File: config.mk
export PLATFORM = asap7
export DESIGN_NAME = adc_frame_align
export DESIGN_NICKNAME = d
export VERILOG_FILES = /design/src/rtl/adc_align_pkg.sv /design/src/rtl/adc_frame_align.sv
export SDC_FILE = /design/constraint.sdc
export NUM_CORES = 1
export LEC_CHECK = 0
export BUFFER_PORTS_ARGS = -buffer_cell BUFx2_ASAP7_75t_R
export CAP_MARGIN = 40
export CORE_MARGIN = 1
export CORE_UTILIZATION = 35
export CORNER = BC
export CTS_CLUSTER_DIAMETER = 40
export DETAILED_ROUTE_END_ITERATION = 7
export PLACE_DENSITY = 0.59
export REMOVE_ABC_BUFFERS = 1
export SETUP_SLACK_MARGIN = 40.0
export SLEW_MARGIN = 25
export SYNTH_ARGS = -nofsm -noshare
export SYNTH_HDL_FRONTEND = slang
export SYNTH_SLANG_ARGS = --single-unit
export TNS_END_PERCENT = 1
File: constraint.sdc
# times in ps, capacitances in fF
create_clock -name clk -period 494 [get_ports clk]
set_input_delay 49.4 -clock clk [delete_from_list [all_inputs] [get_ports clk]]
set_output_delay 49.4 -clock clk [all_outputs]
set_load 1 [all_outputs]
File: src/rtl/adc_align_pkg.sv
// Shared types and constants for the ADC frame-lane alignment controller.
// The slip counter width is also used by the data-lane capture logic.
package adc_align_pkg;

    localparam int unsigned SLIP_CNT_W            = 4;
    localparam logic [7:0]  DEFAULT_FRAME_PATTERN = 8'hF0;

    typedef enum logic [2:0] {
        StIdle   = 3'd0,
        StCheck  = 3'd1,
        StSlip   = 3'd2,
        StSettle = 3'd3,
        StLocked = 3'd4,
        StFail   = 3'd5
    } align_state_e;

endpackage

File: src/rtl/adc_frame_align.sv
// Frame-lane bit alignment: issues ISERDES bitslips until the frame word matches,
// then holds lock and retrains on sustained mismatch.
module adc_frame_align
    import adc_align_pkg::*;
#(
    parameter logic [7:0]  FRAME_PATTERN = DEFAULT_FRAME_PATTERN,
    parameter int unsigned SETTLE_CYC    = 4,
    parameter int unsigned LOCK_CNT      = 16,
    parameter int unsigned MAX_SLIPS     = 8,
    parameter int unsigned LOSS_CNT      = 4
) (
    input  logic                  clk,
    input  logic                  rst_pro,
    input  logic                  align_start,
    input  logic [7:0]            frame_data,
    output logic                  bitslip,
    output logic                  frame_locked,
    output logic                  align_err,
    output logic [SLIP_CNT_W-1:0] slip_count
);

    localparam int unsigned MATCH_W  = $clog2(LOCK_CNT + 1);
    localparam int unsigned LOSS_W   = $clog2(LOSS_CNT + 1);
    localparam int unsigned SETTLE_W = $clog2(SETTLE_CYC + 1);

    align_state_e          r_state, w_state_d;
    logic [MATCH_W-1:0]    r_match, w_match_d;
    logic [LOSS_W-1:0]     r_loss, w_loss_d;
    logic [SETTLE_W-1:0]   r_settle, w_settle_d;
    logic [SLIP_CNT_W-1:0] r_slip, w_slip_d;
    logic                  r_bitslip, w_bitslip_d;
    logic                  r_locked, w_locked_d;
    logic                  r_err, w_err_d;
    logic                  w_match;

    assign w_match = (frame_data == FRAME_PATTERN);

    always_comb begin
        w_state_d   = r_state;
        w_match_d   = r_match;
        w_loss_d    = r_loss;
        w_settle_d  = r_settle;
        w_slip_d    = r_slip;
        w_bitslip_d = 1'b0;
        w_locked_d  = r_locked;
        w_err_d     = r_err;

        if (align_start) begin
            // Retrain wins over any transition, including a bitslip due this cycle.
            w_state_d  = StCheck;
            w_match_d  = '0;
            w_loss_d   = '0;
            w_settle_d = '0;
            w_slip_d   = '0;
            w_locked_d = 1'b0;
            w_err_d    = 1'b0;
        end else begin
            case (r_state)
                StIdle: begin
                    w_state_d = StCheck;
                end
                StCheck: begin
                    if (w_match) begin
                        if (32'(r_match) < LOCK_CNT) begin
                            w_match_d = r_match + MATCH_W'(1);
                        end
                        if ((32'(r_match) + 32'd1) >= LOCK_CNT) begin
                            w_state_d  = StLocked;
                            w_locked_d = 1'b1;
                            w_loss_d   = '0;
                        end
                    end else begin
                        w_match_d = '0;
                        if (32'(r_slip) < MAX_SLIPS) begin
                            w_state_d   = StSlip;
                            w_bitslip_d = 1'b1;
                            w_slip_d    = r_slip + SLIP_CNT_W'(1);
                        end else begin
                            w_state_d  = StFail;
                            w_err_d    = 1'b1;
                            w_locked_d = 1'b0;
                        end
                    end
                end
                StSlip: begin
                    w_state_d  = StSettle;
                    w_settle_d = '0;
                end
                StSettle: begin
                    // frame_data is stale here while the ISERDES pipeline refills.
                    if ((32'(r_settle) + 32'd1) >= SETTLE_CYC) begin
                        w_state_d  = StCheck;
                        w_settle_d = '0;
                        w_match_d  = '0;
                    end else begin
                        w_settle_d = r_settle + SETTLE_W'(1);
                    end
                end
                StLocked: begin
                    if (w_match) begin
                        w_loss_d = '0;
                    end else if ((32'(r_loss) + 32'd1) >= LOSS_CNT) begin
                        w_state_d  = StCheck;
                        w_locked_d = 1'b0;
                        w_loss_d   = '0;
                        w_match_d  = '0;
                        w_settle_d = '0;
                        w_slip_d   = '0;
                    end else begin
                        w_loss_d = r_loss + LOSS_W'(1);
                    end
                end
                StFail: begin
                    w_err_d    = 1'b1;
                    w_locked_d = 1'b0;
                end
                default: begin
                    w_state_d  = StIdle;
                    w_match_d  = '0;
                    w_loss_d   = '0;
                    w_settle_d = '0;
                    w_slip_d   = '0;
                    w_locked_d = 1'b0;
                    w_err_d    = 1'b0;
                end
            endcase
        end
    end

    always_ff @(posedge clk) begin
        if (rst_pro) begin
            r_state   <= StIdle;
            r_match   <= '0;
            r_loss    <= '0;
            r_settle  <= '0;
            r_slip    <= '0;
            r_bitslip <= 1'b0;
            r_locked  <= 1'b0;
            r_err     <= 1'b0;
        end else begin
            r_state   <= w_state_d;
            r_match   <= w_match_d;
            r_loss    <= w_loss_d;
            r_settle  <= w_settle_d;
            r_slip    <= w_slip_d;
            r_bitslip <= w_bitslip_d;
            r_locked  <= w_locked_d;
            r_err     <= w_err_d;
        end
    end

    assign bitslip      = r_bitslip;
    assign frame_locked = r_locked;
    assign align_err    = r_err;
    assign slip_count   = r_slip;

endmodule

==> flow_summary.json, run 1 <==
{
  "regToRegSetupSlack_ps": 277,
  "synth_top_area_frac": 0.298,
  "min-delay-start": "rst_pro",
  "final_common_cell": "BUFx2",
  "io_pins": 18,
  "status": "completed",
  "synth_area_um2": 18.6,
  "placedCellCount": 213,
  "path_clk_slew_ps": 25,
  "synthCells": 150,
  "placed_cell_area_um2": 20.7,
  "clockBufferDepth": 2,
  "rows": 26,
  "drt_first_iter_violations": 8,
  "layout_common_cells": "BUFx2, DFFHQNx1, INVx1",
  "synth_ff_type": "DFFHQNx1",
  "maxCapViolCount": 0,
  "final-max-slew-violation-count": 0,
  "grt_pass1_wl_um": 579,
  "setup_viol": 0,
  "path_max_fanout": 13,
  "worst_pin_slew_ps": 107,
  "rr_worst_depth": 5,
  "dr_wl_m4_um": 22,
  "crit_slowest_cell": "DFFHQNx1",
  "combPwrFrac": 0.183,
  "cts_resized": 0,
  "intPower_mw": 0.0792,
  "portBuffers": 17,
  "drt_wl_total_um": 361,
  "pwr-share-seq": 0.548,
  "hp-class": "input pin to register",
  "clkPwrFrac": 0.268,
  "synth-seq-cells": 19,
  "post-cts-setup-buffers": 0,
  "period_share": 0.439,
  "final.setup.tns_ps": 0,
  "setup_slack_ps": 277,
  "ys_types": 32,
  "cts_made_buffers": 3,
  "antenna_cells": 0,
  "initial_core_util": 0.366,
  "dp_slack_ps": 276,
  "yosysTopAreaCell": "DFFHQNx1",
  "routed.top_layer": "M5",
  "clock-root-buffer": "BUFx2",
  "nets": 177,
  "cts_tree": "done",
  "final_area_um2": 21.0,
  "finalNonFillerCells": 217,
  "power_density_nw_per_um2": 5280,
  "hold_path_depth": 3,
  "wl_m2_um": 138,
  "swShare": 0.283,
  "gp_congestion": 0.512,
  "ys_seq_area_frac": 0.298,
  "drive_above_1_share": 0.394,
  "m3_wirelength_um": 185,
  "numClockSinks": 19,
  "grt_max_degree": 23,
  "async_reset_ff_frac": 0,
  "rr_endpoint": "r_match[2]$_SDFFE_PP0P_",
  "hold_end": "r_state[0]$_SDFFE_PP0P_",
  "clk_latency_ps": 35,
  "worstPathRequired_ps": 523,
  "synth_area_leaders": "DFFHQNx1, OA31x2, AND3x1",
  "syn_area_per_cell_um2": 0.124,
  "synth_warnings": 1,
  "max_freq_ghz": 4.61,
  "grt_overflow": 0,
  "finClkSkew_ps": 2.84,
  "vdd_drop_max_uv": 1220,
  "p_sw_mw": 0.0313,
  "maxSlewHeadroom": 0.666,
  "vias": 1490,
  "gr-usage-all-layers": 0.0515,
  "start_kind": "register",
  "drcViolationCount": 0,
  "cpPeakStageDelay_ps": 70,
  "path_class": "register to register",
  "cp-end-kind": "register",
  "dpl.hpwl_um": 268,
  "min_period_ps": 217,
  "wl_per_cell_um": 1.66,
  "die_x_um": 9.28,
  "vias_per_cell": 6.87,
  "p_leak_nw": 13.0,
  "crit_chain": "INVx2 -> OR4x1 -> AOI22x1 -> OA31x2 -> OA21x2",
  "final_hold_viol_count": 0,
  "syn_to_final_growth_pct": 12.8,
  "fp.dieArea_um2": 86.2,
  "r2r-start": "r_state[2]$_SDFFE_PP0P_",
  "dieHeight_um": 9.28,
  "nFillCells": 273,
  "cts_max_level": 1,
  "holdBufCountCts": 0,
  "core-area_um2": 50.8,
  "first_pass_iters": 2,
  "arrival_ps": 246,
  "final_antenna_net_count": 0,
  "rsz0062_at_grt": "false",
  "grt_pass1_vias": 1360
}
-- power groups by stage --
stage	Sequential (mW)	Combinational (mW)	Clock [mW]
after global routing	0.0608	0.0211	0.0318
after floorplan	0.0627	0.0161	0
after global placement	0.0629	0.0199	0
after detailed placement	0.0630	0.0201	0
final	0.0607	0.0203	0.0297
after CTS	0.0607	0.0202	0.0301
-- area by class of cell --
type	instances	area (um2)	share of cell area
multi-input cells	105	11.4	0.546
flip-flops and latches	19	5.54	0.264
repair buffers	17	1.24	0.0592
well taps	52	1.52	0.0724
clock buffers	4	0.292	0.0139
inverters	20	0.919	0.0438
-- flip-flops by register name, summed over array words and instances, names as in the netlist --
| signal | flops |
|---|---|
| r_match | 5 |
| r_loss | 2 |
| bitslip | 1 |
| r_state | 3 |
| slip_count | 4 |
| r_settle | 2 |
| align_err | 1 |
| frame_locked | 1 |
-- worst max path at each step --
stage	start	to	slack, ps	cells after the start
4_1_cts	r_state[2]$_SDFFE_PP0P_	r_state[0]$_SDFFE_PP0P_	280	5
3_3_place_gp	r_state[2]$_SDFFE_PP0P_	r_match[2]$_SDFFE_PP0P_	280	5
5_1_grt	r_state[2]$_SDFFE_PP0P_	r_state[1]$_SDFFE_PP0P_	272	5
2_1_floorplan	r_state[2]$_SDFFE_PP0P_	r_match[2]$_SDFFE_PP0P_	291	5
6_report	r_state[2]$_SDFFE_PP0P_	r_match[2]$_SDFFE_PP0P_	277	5
3_5_place_dp	r_state[2]$_SDFFE_PP0P_	r_match[2]$_SDFFE_PP0P_	276	5
-- through the flow --
step | util | hold WS [ps] | power (mW)
CTS | 0.412 | 28.3 | 0.111
detailed placement | 0.407 | 40.0 | 0.0831
finish | 0.412 | 28.8 | 0.111
floorplan | - | 38.9 | 0.0788
global placement | 0.407 | 40.6 | 0.0828
global route | 0.412 | 27.8 | 0.114
-- kinds of logic (layout without fill, tap and decap cells) --
group,Yosys count,in the layout,share of synthesized area
compound gates,44,44,0.299
buf+inv,26,41,0.0856
flops,19,19,0.298
simple gates,61,61,0.317
-- critical path, delay by kind of cell, from the launching register on --
| family | cells | cell delay, ps |
|---|---|---|
| AND/OR/NAND/NOR | 1 | 34 |
| flip-flops | 1 | 70 |
| AO/OA/AOI/OAI | 3 | 81 |
| buffers and inverters | 1 | 23 |
-- cells in the mapped netlist (6+ instances only) --
library cell	count
NOR2x1	8
AND2x2	9
OA21x2	8
DFFHQNx1	19
OA211x2	7
AO21x1	9
INVx1	17
OR3x1	9
AND3x1	10
OA31x2	6
AND4x1	7
-- routing by layer --
| layer | GRT usage | vias up |
|---|---|---|
| M1 | - | 576 |
| M6 | 0 | 0 |
| M7 | 0 | - |
| M2 | 0.104 | 819 |
| M4 | 0.0165 | 19 |
| M3 | 0.111 | 76 |
| M5 | 0.0168 | 0 |
No activity file was read; power rests on OpenSTA's default activity.
==> run 2, diff against run 1 <==
--- a/config.mk
+++ b/config.mk
@@ -5,6 +5,7 @@
 export SDC_FILE = /design/constraint.sdc
 export NUM_CORES = 1
 export LEC_CHECK = 0
+export ABC_AREA = 1
 export BUFFER_PORTS_ARGS = -buffer_cell BUFx2_ASAP7_75t_R
 export CAP_MARGIN = 40
 export CORE_MARGIN = 1
@@ -12,7 +13,7 @@
 export CORNER = BC
 export CTS_CLUSTER_DIAMETER = 40
 export DETAILED_ROUTE_END_ITERATION = 7
-export PLACE_DENSITY = 0.59
+export PLACE_DENSITY = 0.58
 export REMOVE_ABC_BUFFERS = 1
 export SETUP_SLACK_MARGIN = 40.0
 export SLEW_MARGIN = 25
==> constraint.sdc (replaced) <==
# times in ps, capacitances in fF
create_clock -name clk -period 208 [get_ports clk]
set_input_delay 20.8 -clock clk [delete_from_list [all_inputs] [get_ports clk]]
set_output_delay 20.8 -clock clk [all_outputs]
set_load 1 [all_outputs]
==> run 2 against run 1 <==
Synthesized cell count is 8.7% higher. Routed wire length is 0.28% lower. Sequential cell count stayed put. Critical path type unchanged. Setup slack worse by 240 ps. Clock-buffer cell count stayed put. Non-clock buffer count is 18 higher.
==> flow_summary.json, run 2 <==
{
  "status": "completed",
  "setup_viol": 0,
  "grt_max_degree": 11,
  "first_pass_iters": 3,
  "synth_ff_type": "DFFHQNx1",
  "dpl.hpwl_um": 281,
  "rsz0062_at_grt": "true",
  "worstPathRequired_ps": 236,
  "path_class": "register to register",
  "initial_core_util": 0.365,
  "nets": 211,
  "gp_congestion": 0.502,
  "cts_tree": "done",
  "grt_pass1_wl_um": 615,
  "design_power_total_mw": 0.289,
  "final_area_um2": 24.8,
  "core-area_um2": 54.7,
  "grt_overflow": 0,
  "final_antenna_net_count": 0,
  "io_pins": 18,
  "wl_per_cell_um": 1.42,
  "drt_wl_total_um": 360,
  "finClkSkew_ps": 2.56,
  "max_freq_ghz": 5.79,
  "p_leak_nw": 15.8,
  "drt_first_iter_violations": 13,
  "maxCapViolCount": 0,
  "vias": 1413,
  "portBuffers": 17,
  "synth-seq-cells": 19,
  "path_max_fanout": 10,
  "hp-class": "input pin to register",
  "synth_area_um2": 20.0,
  "finalNonFillerCells": 253,
  "synth.most_common_cell": "NOR2x1",
  "clockBufferDepth": 2,
  "drcViolationCount": 0,
  "placed_cell_area_um2": 22.9,
  "rows": 27,
  "path_clk_slew_ps": 26,
  "antenna_cells": 0,
  "grt_pass1_vias": 1459,
  "arrival_ps": 201,
  "worst_pin_slew_ps": 64.1,
  "final-max-slew-violation-count": 0,
  "syn_area_per_cell_um2": 0.123,
  "syn_to_final_growth_pct": 24.2,
  "synth_warnings": 1,
  "placedCellCount": 236,
  "period_share": 0.830,
  "whs_ps": 2.82,
  "numClockSinks": 19,
  "power_density_nw_per_um2": 11700,
  "drive_above_1_share": 0.362,
  "final_common_cell": "BUFx2",
  "async_reset_ff_frac": 0,
  "vdd_drop_max_uv": 2800,
  "layout_common_cells": "BUFx2, NOR2x1, AOI21x1",
  "cts_made_buffers": 3,
  "maxSlewHeadroom": 0.800,
  "dieHeight_um": 9.55,
  "fp.dieArea_um2": 91.3,
  "nFillCells": 302,
  "final.setup.tns_ps": 0,
  "multi_input_area_um2": 13.3,
  "synth_commonest_cells": "NOR2x1, DFFHQNx1, NAND2x1",
  "vias_per_cell": 5.58,
  "ys_types": 23,
  "synth_top_area_frac": 0.277,
  "min_period_ps": 173,
  "synthCells": 163,
  "clk_latency_ps": 34,
  "die_x_um": 9.55,
  "cp-end-kind": "register",
  "final-seq-area_um2": 5.57,
  "cts_max_level": 1,
  "gr-usage-all-layers": 0.0526,
  "final_hold_viol_count": 0,
  "regMostFlops": "r_match",
  "largest_reg_flops": 5,
  "clock-root-buffer": "BUFx2",
  "ys_seq_area_frac": 0.277,
  "start_kind": "register",
  "yosysTopAreaCell": "DFFHQNx1",
  "synth_area_leaders": "DFFHQNx1, AOI21x1, NAND3x1"
}
==> run 2: cell types whose count changed after synthesis, sizes merged, moves of 7 or more <==
cell | previous run | this run
NAND2 | 4 | 19
AND3 | 13 | 2
NOR2 | 9 | 21
AOI21 | 1 | 18
NAND3 | 1 | 13
AO21 | 9 | 17
AND4 | 7 | 0
OR3 | 9 | 0
==> run 2: final timing paths <==
| kind | to | from | cells after the start | slack (ps) |
|---|---|---|---|---|
| worst max-delay path | r_match[3]$_SDFFE_PP0P_ | r_state[0]$_SDFFE_PP0P_ | 7 | 35 |
| worst min-delay path | r_state[0]$_SDFFE_PP0P_ | rst_pro | 3 | 3 |
| worst max register to register | r_match[3]$_SDFFE_PP0P_ | r_state[0]$_SDFFE_PP0P_ | 7 | 35 |
| worst min register to register | frame_locked$_SDFFE_PP0P_ | frame_locked$_SDFFE_PP0P_ | 3 | 44 |
==> run 2: area by class of cell <==
type                            count  share of cell area
Multi-Input combinational cell    120               0.537
Sequential cell                    19               0.225
Timing Repair Buffer               35               0.122
Tap cell                           54              0.0635
Inverter                           21              0.0417
Clock buffer                        4              0.0118
==> run 2: per-stage QoR <==
stage	utilization	worst slack, ps
after global routing	0.453	29.8
after global placement	0.418	13.8
after floorplan	-	-3.46
after CTS	0.452	37.3
final	0.453	35.3
after detailed placement	0.418	8.40
==> run 2: worst max-delay path: stages, from the launching register on <==
cell,delay [ps]
DFFHQNx2,57
INVx5,14
NAND3x2,15
NOR3x2,18
AOI21x1,11
BUFx6f,19
AO21x1,19
AOI21x1,9
==> run 2: what timing repair did <==
| item | CTS | global route |
|---|---|---|
| pin swaps | 2 | 0 |
| hold buffers | 1 | 1 |
| setup buffers | 10 | 0 |
| setup endpoints to repair | 17 | 13 |
| gates cloned | 1 | 0 |
| resized for setup | 13 | 0 |
| endpoints found under the hold margin | 1 | 1 |
==> run 2: layer usage <==
metal / track usage / wire (um)
M3: 0.108 / 179
M7: 0 / 0
M5: 0.0163 / 10
M2: 0.115 / 145
M4: 0.0156 / 25
M6: 0 / 0
==> run 2: kinds of logic (layout without fill, tap and decap cells) <==
kind of cell,after synthesis,count (layout),synth area share
AND/OR/NAND/NOR,68,68,0.369
buffers and inverters,24,60,0.0686
flip-flops,19,19,0.277
AO/OA/AOI/OAI,48,48,0.253
XOR/XNOR,4,4,0.0321
==> run 2: report_power, final <==
part / switching (mW) / internal (mW) / leakage [nW] / total (mW)
Combinational: 0.0415 / 0.0315 / 12.4 / 0.0731
Clock: 0.0460 / 0.0258 / 0.174 / 0.0718
Sequential: 0.00344 / 0.141 / 3.20 / 0.144
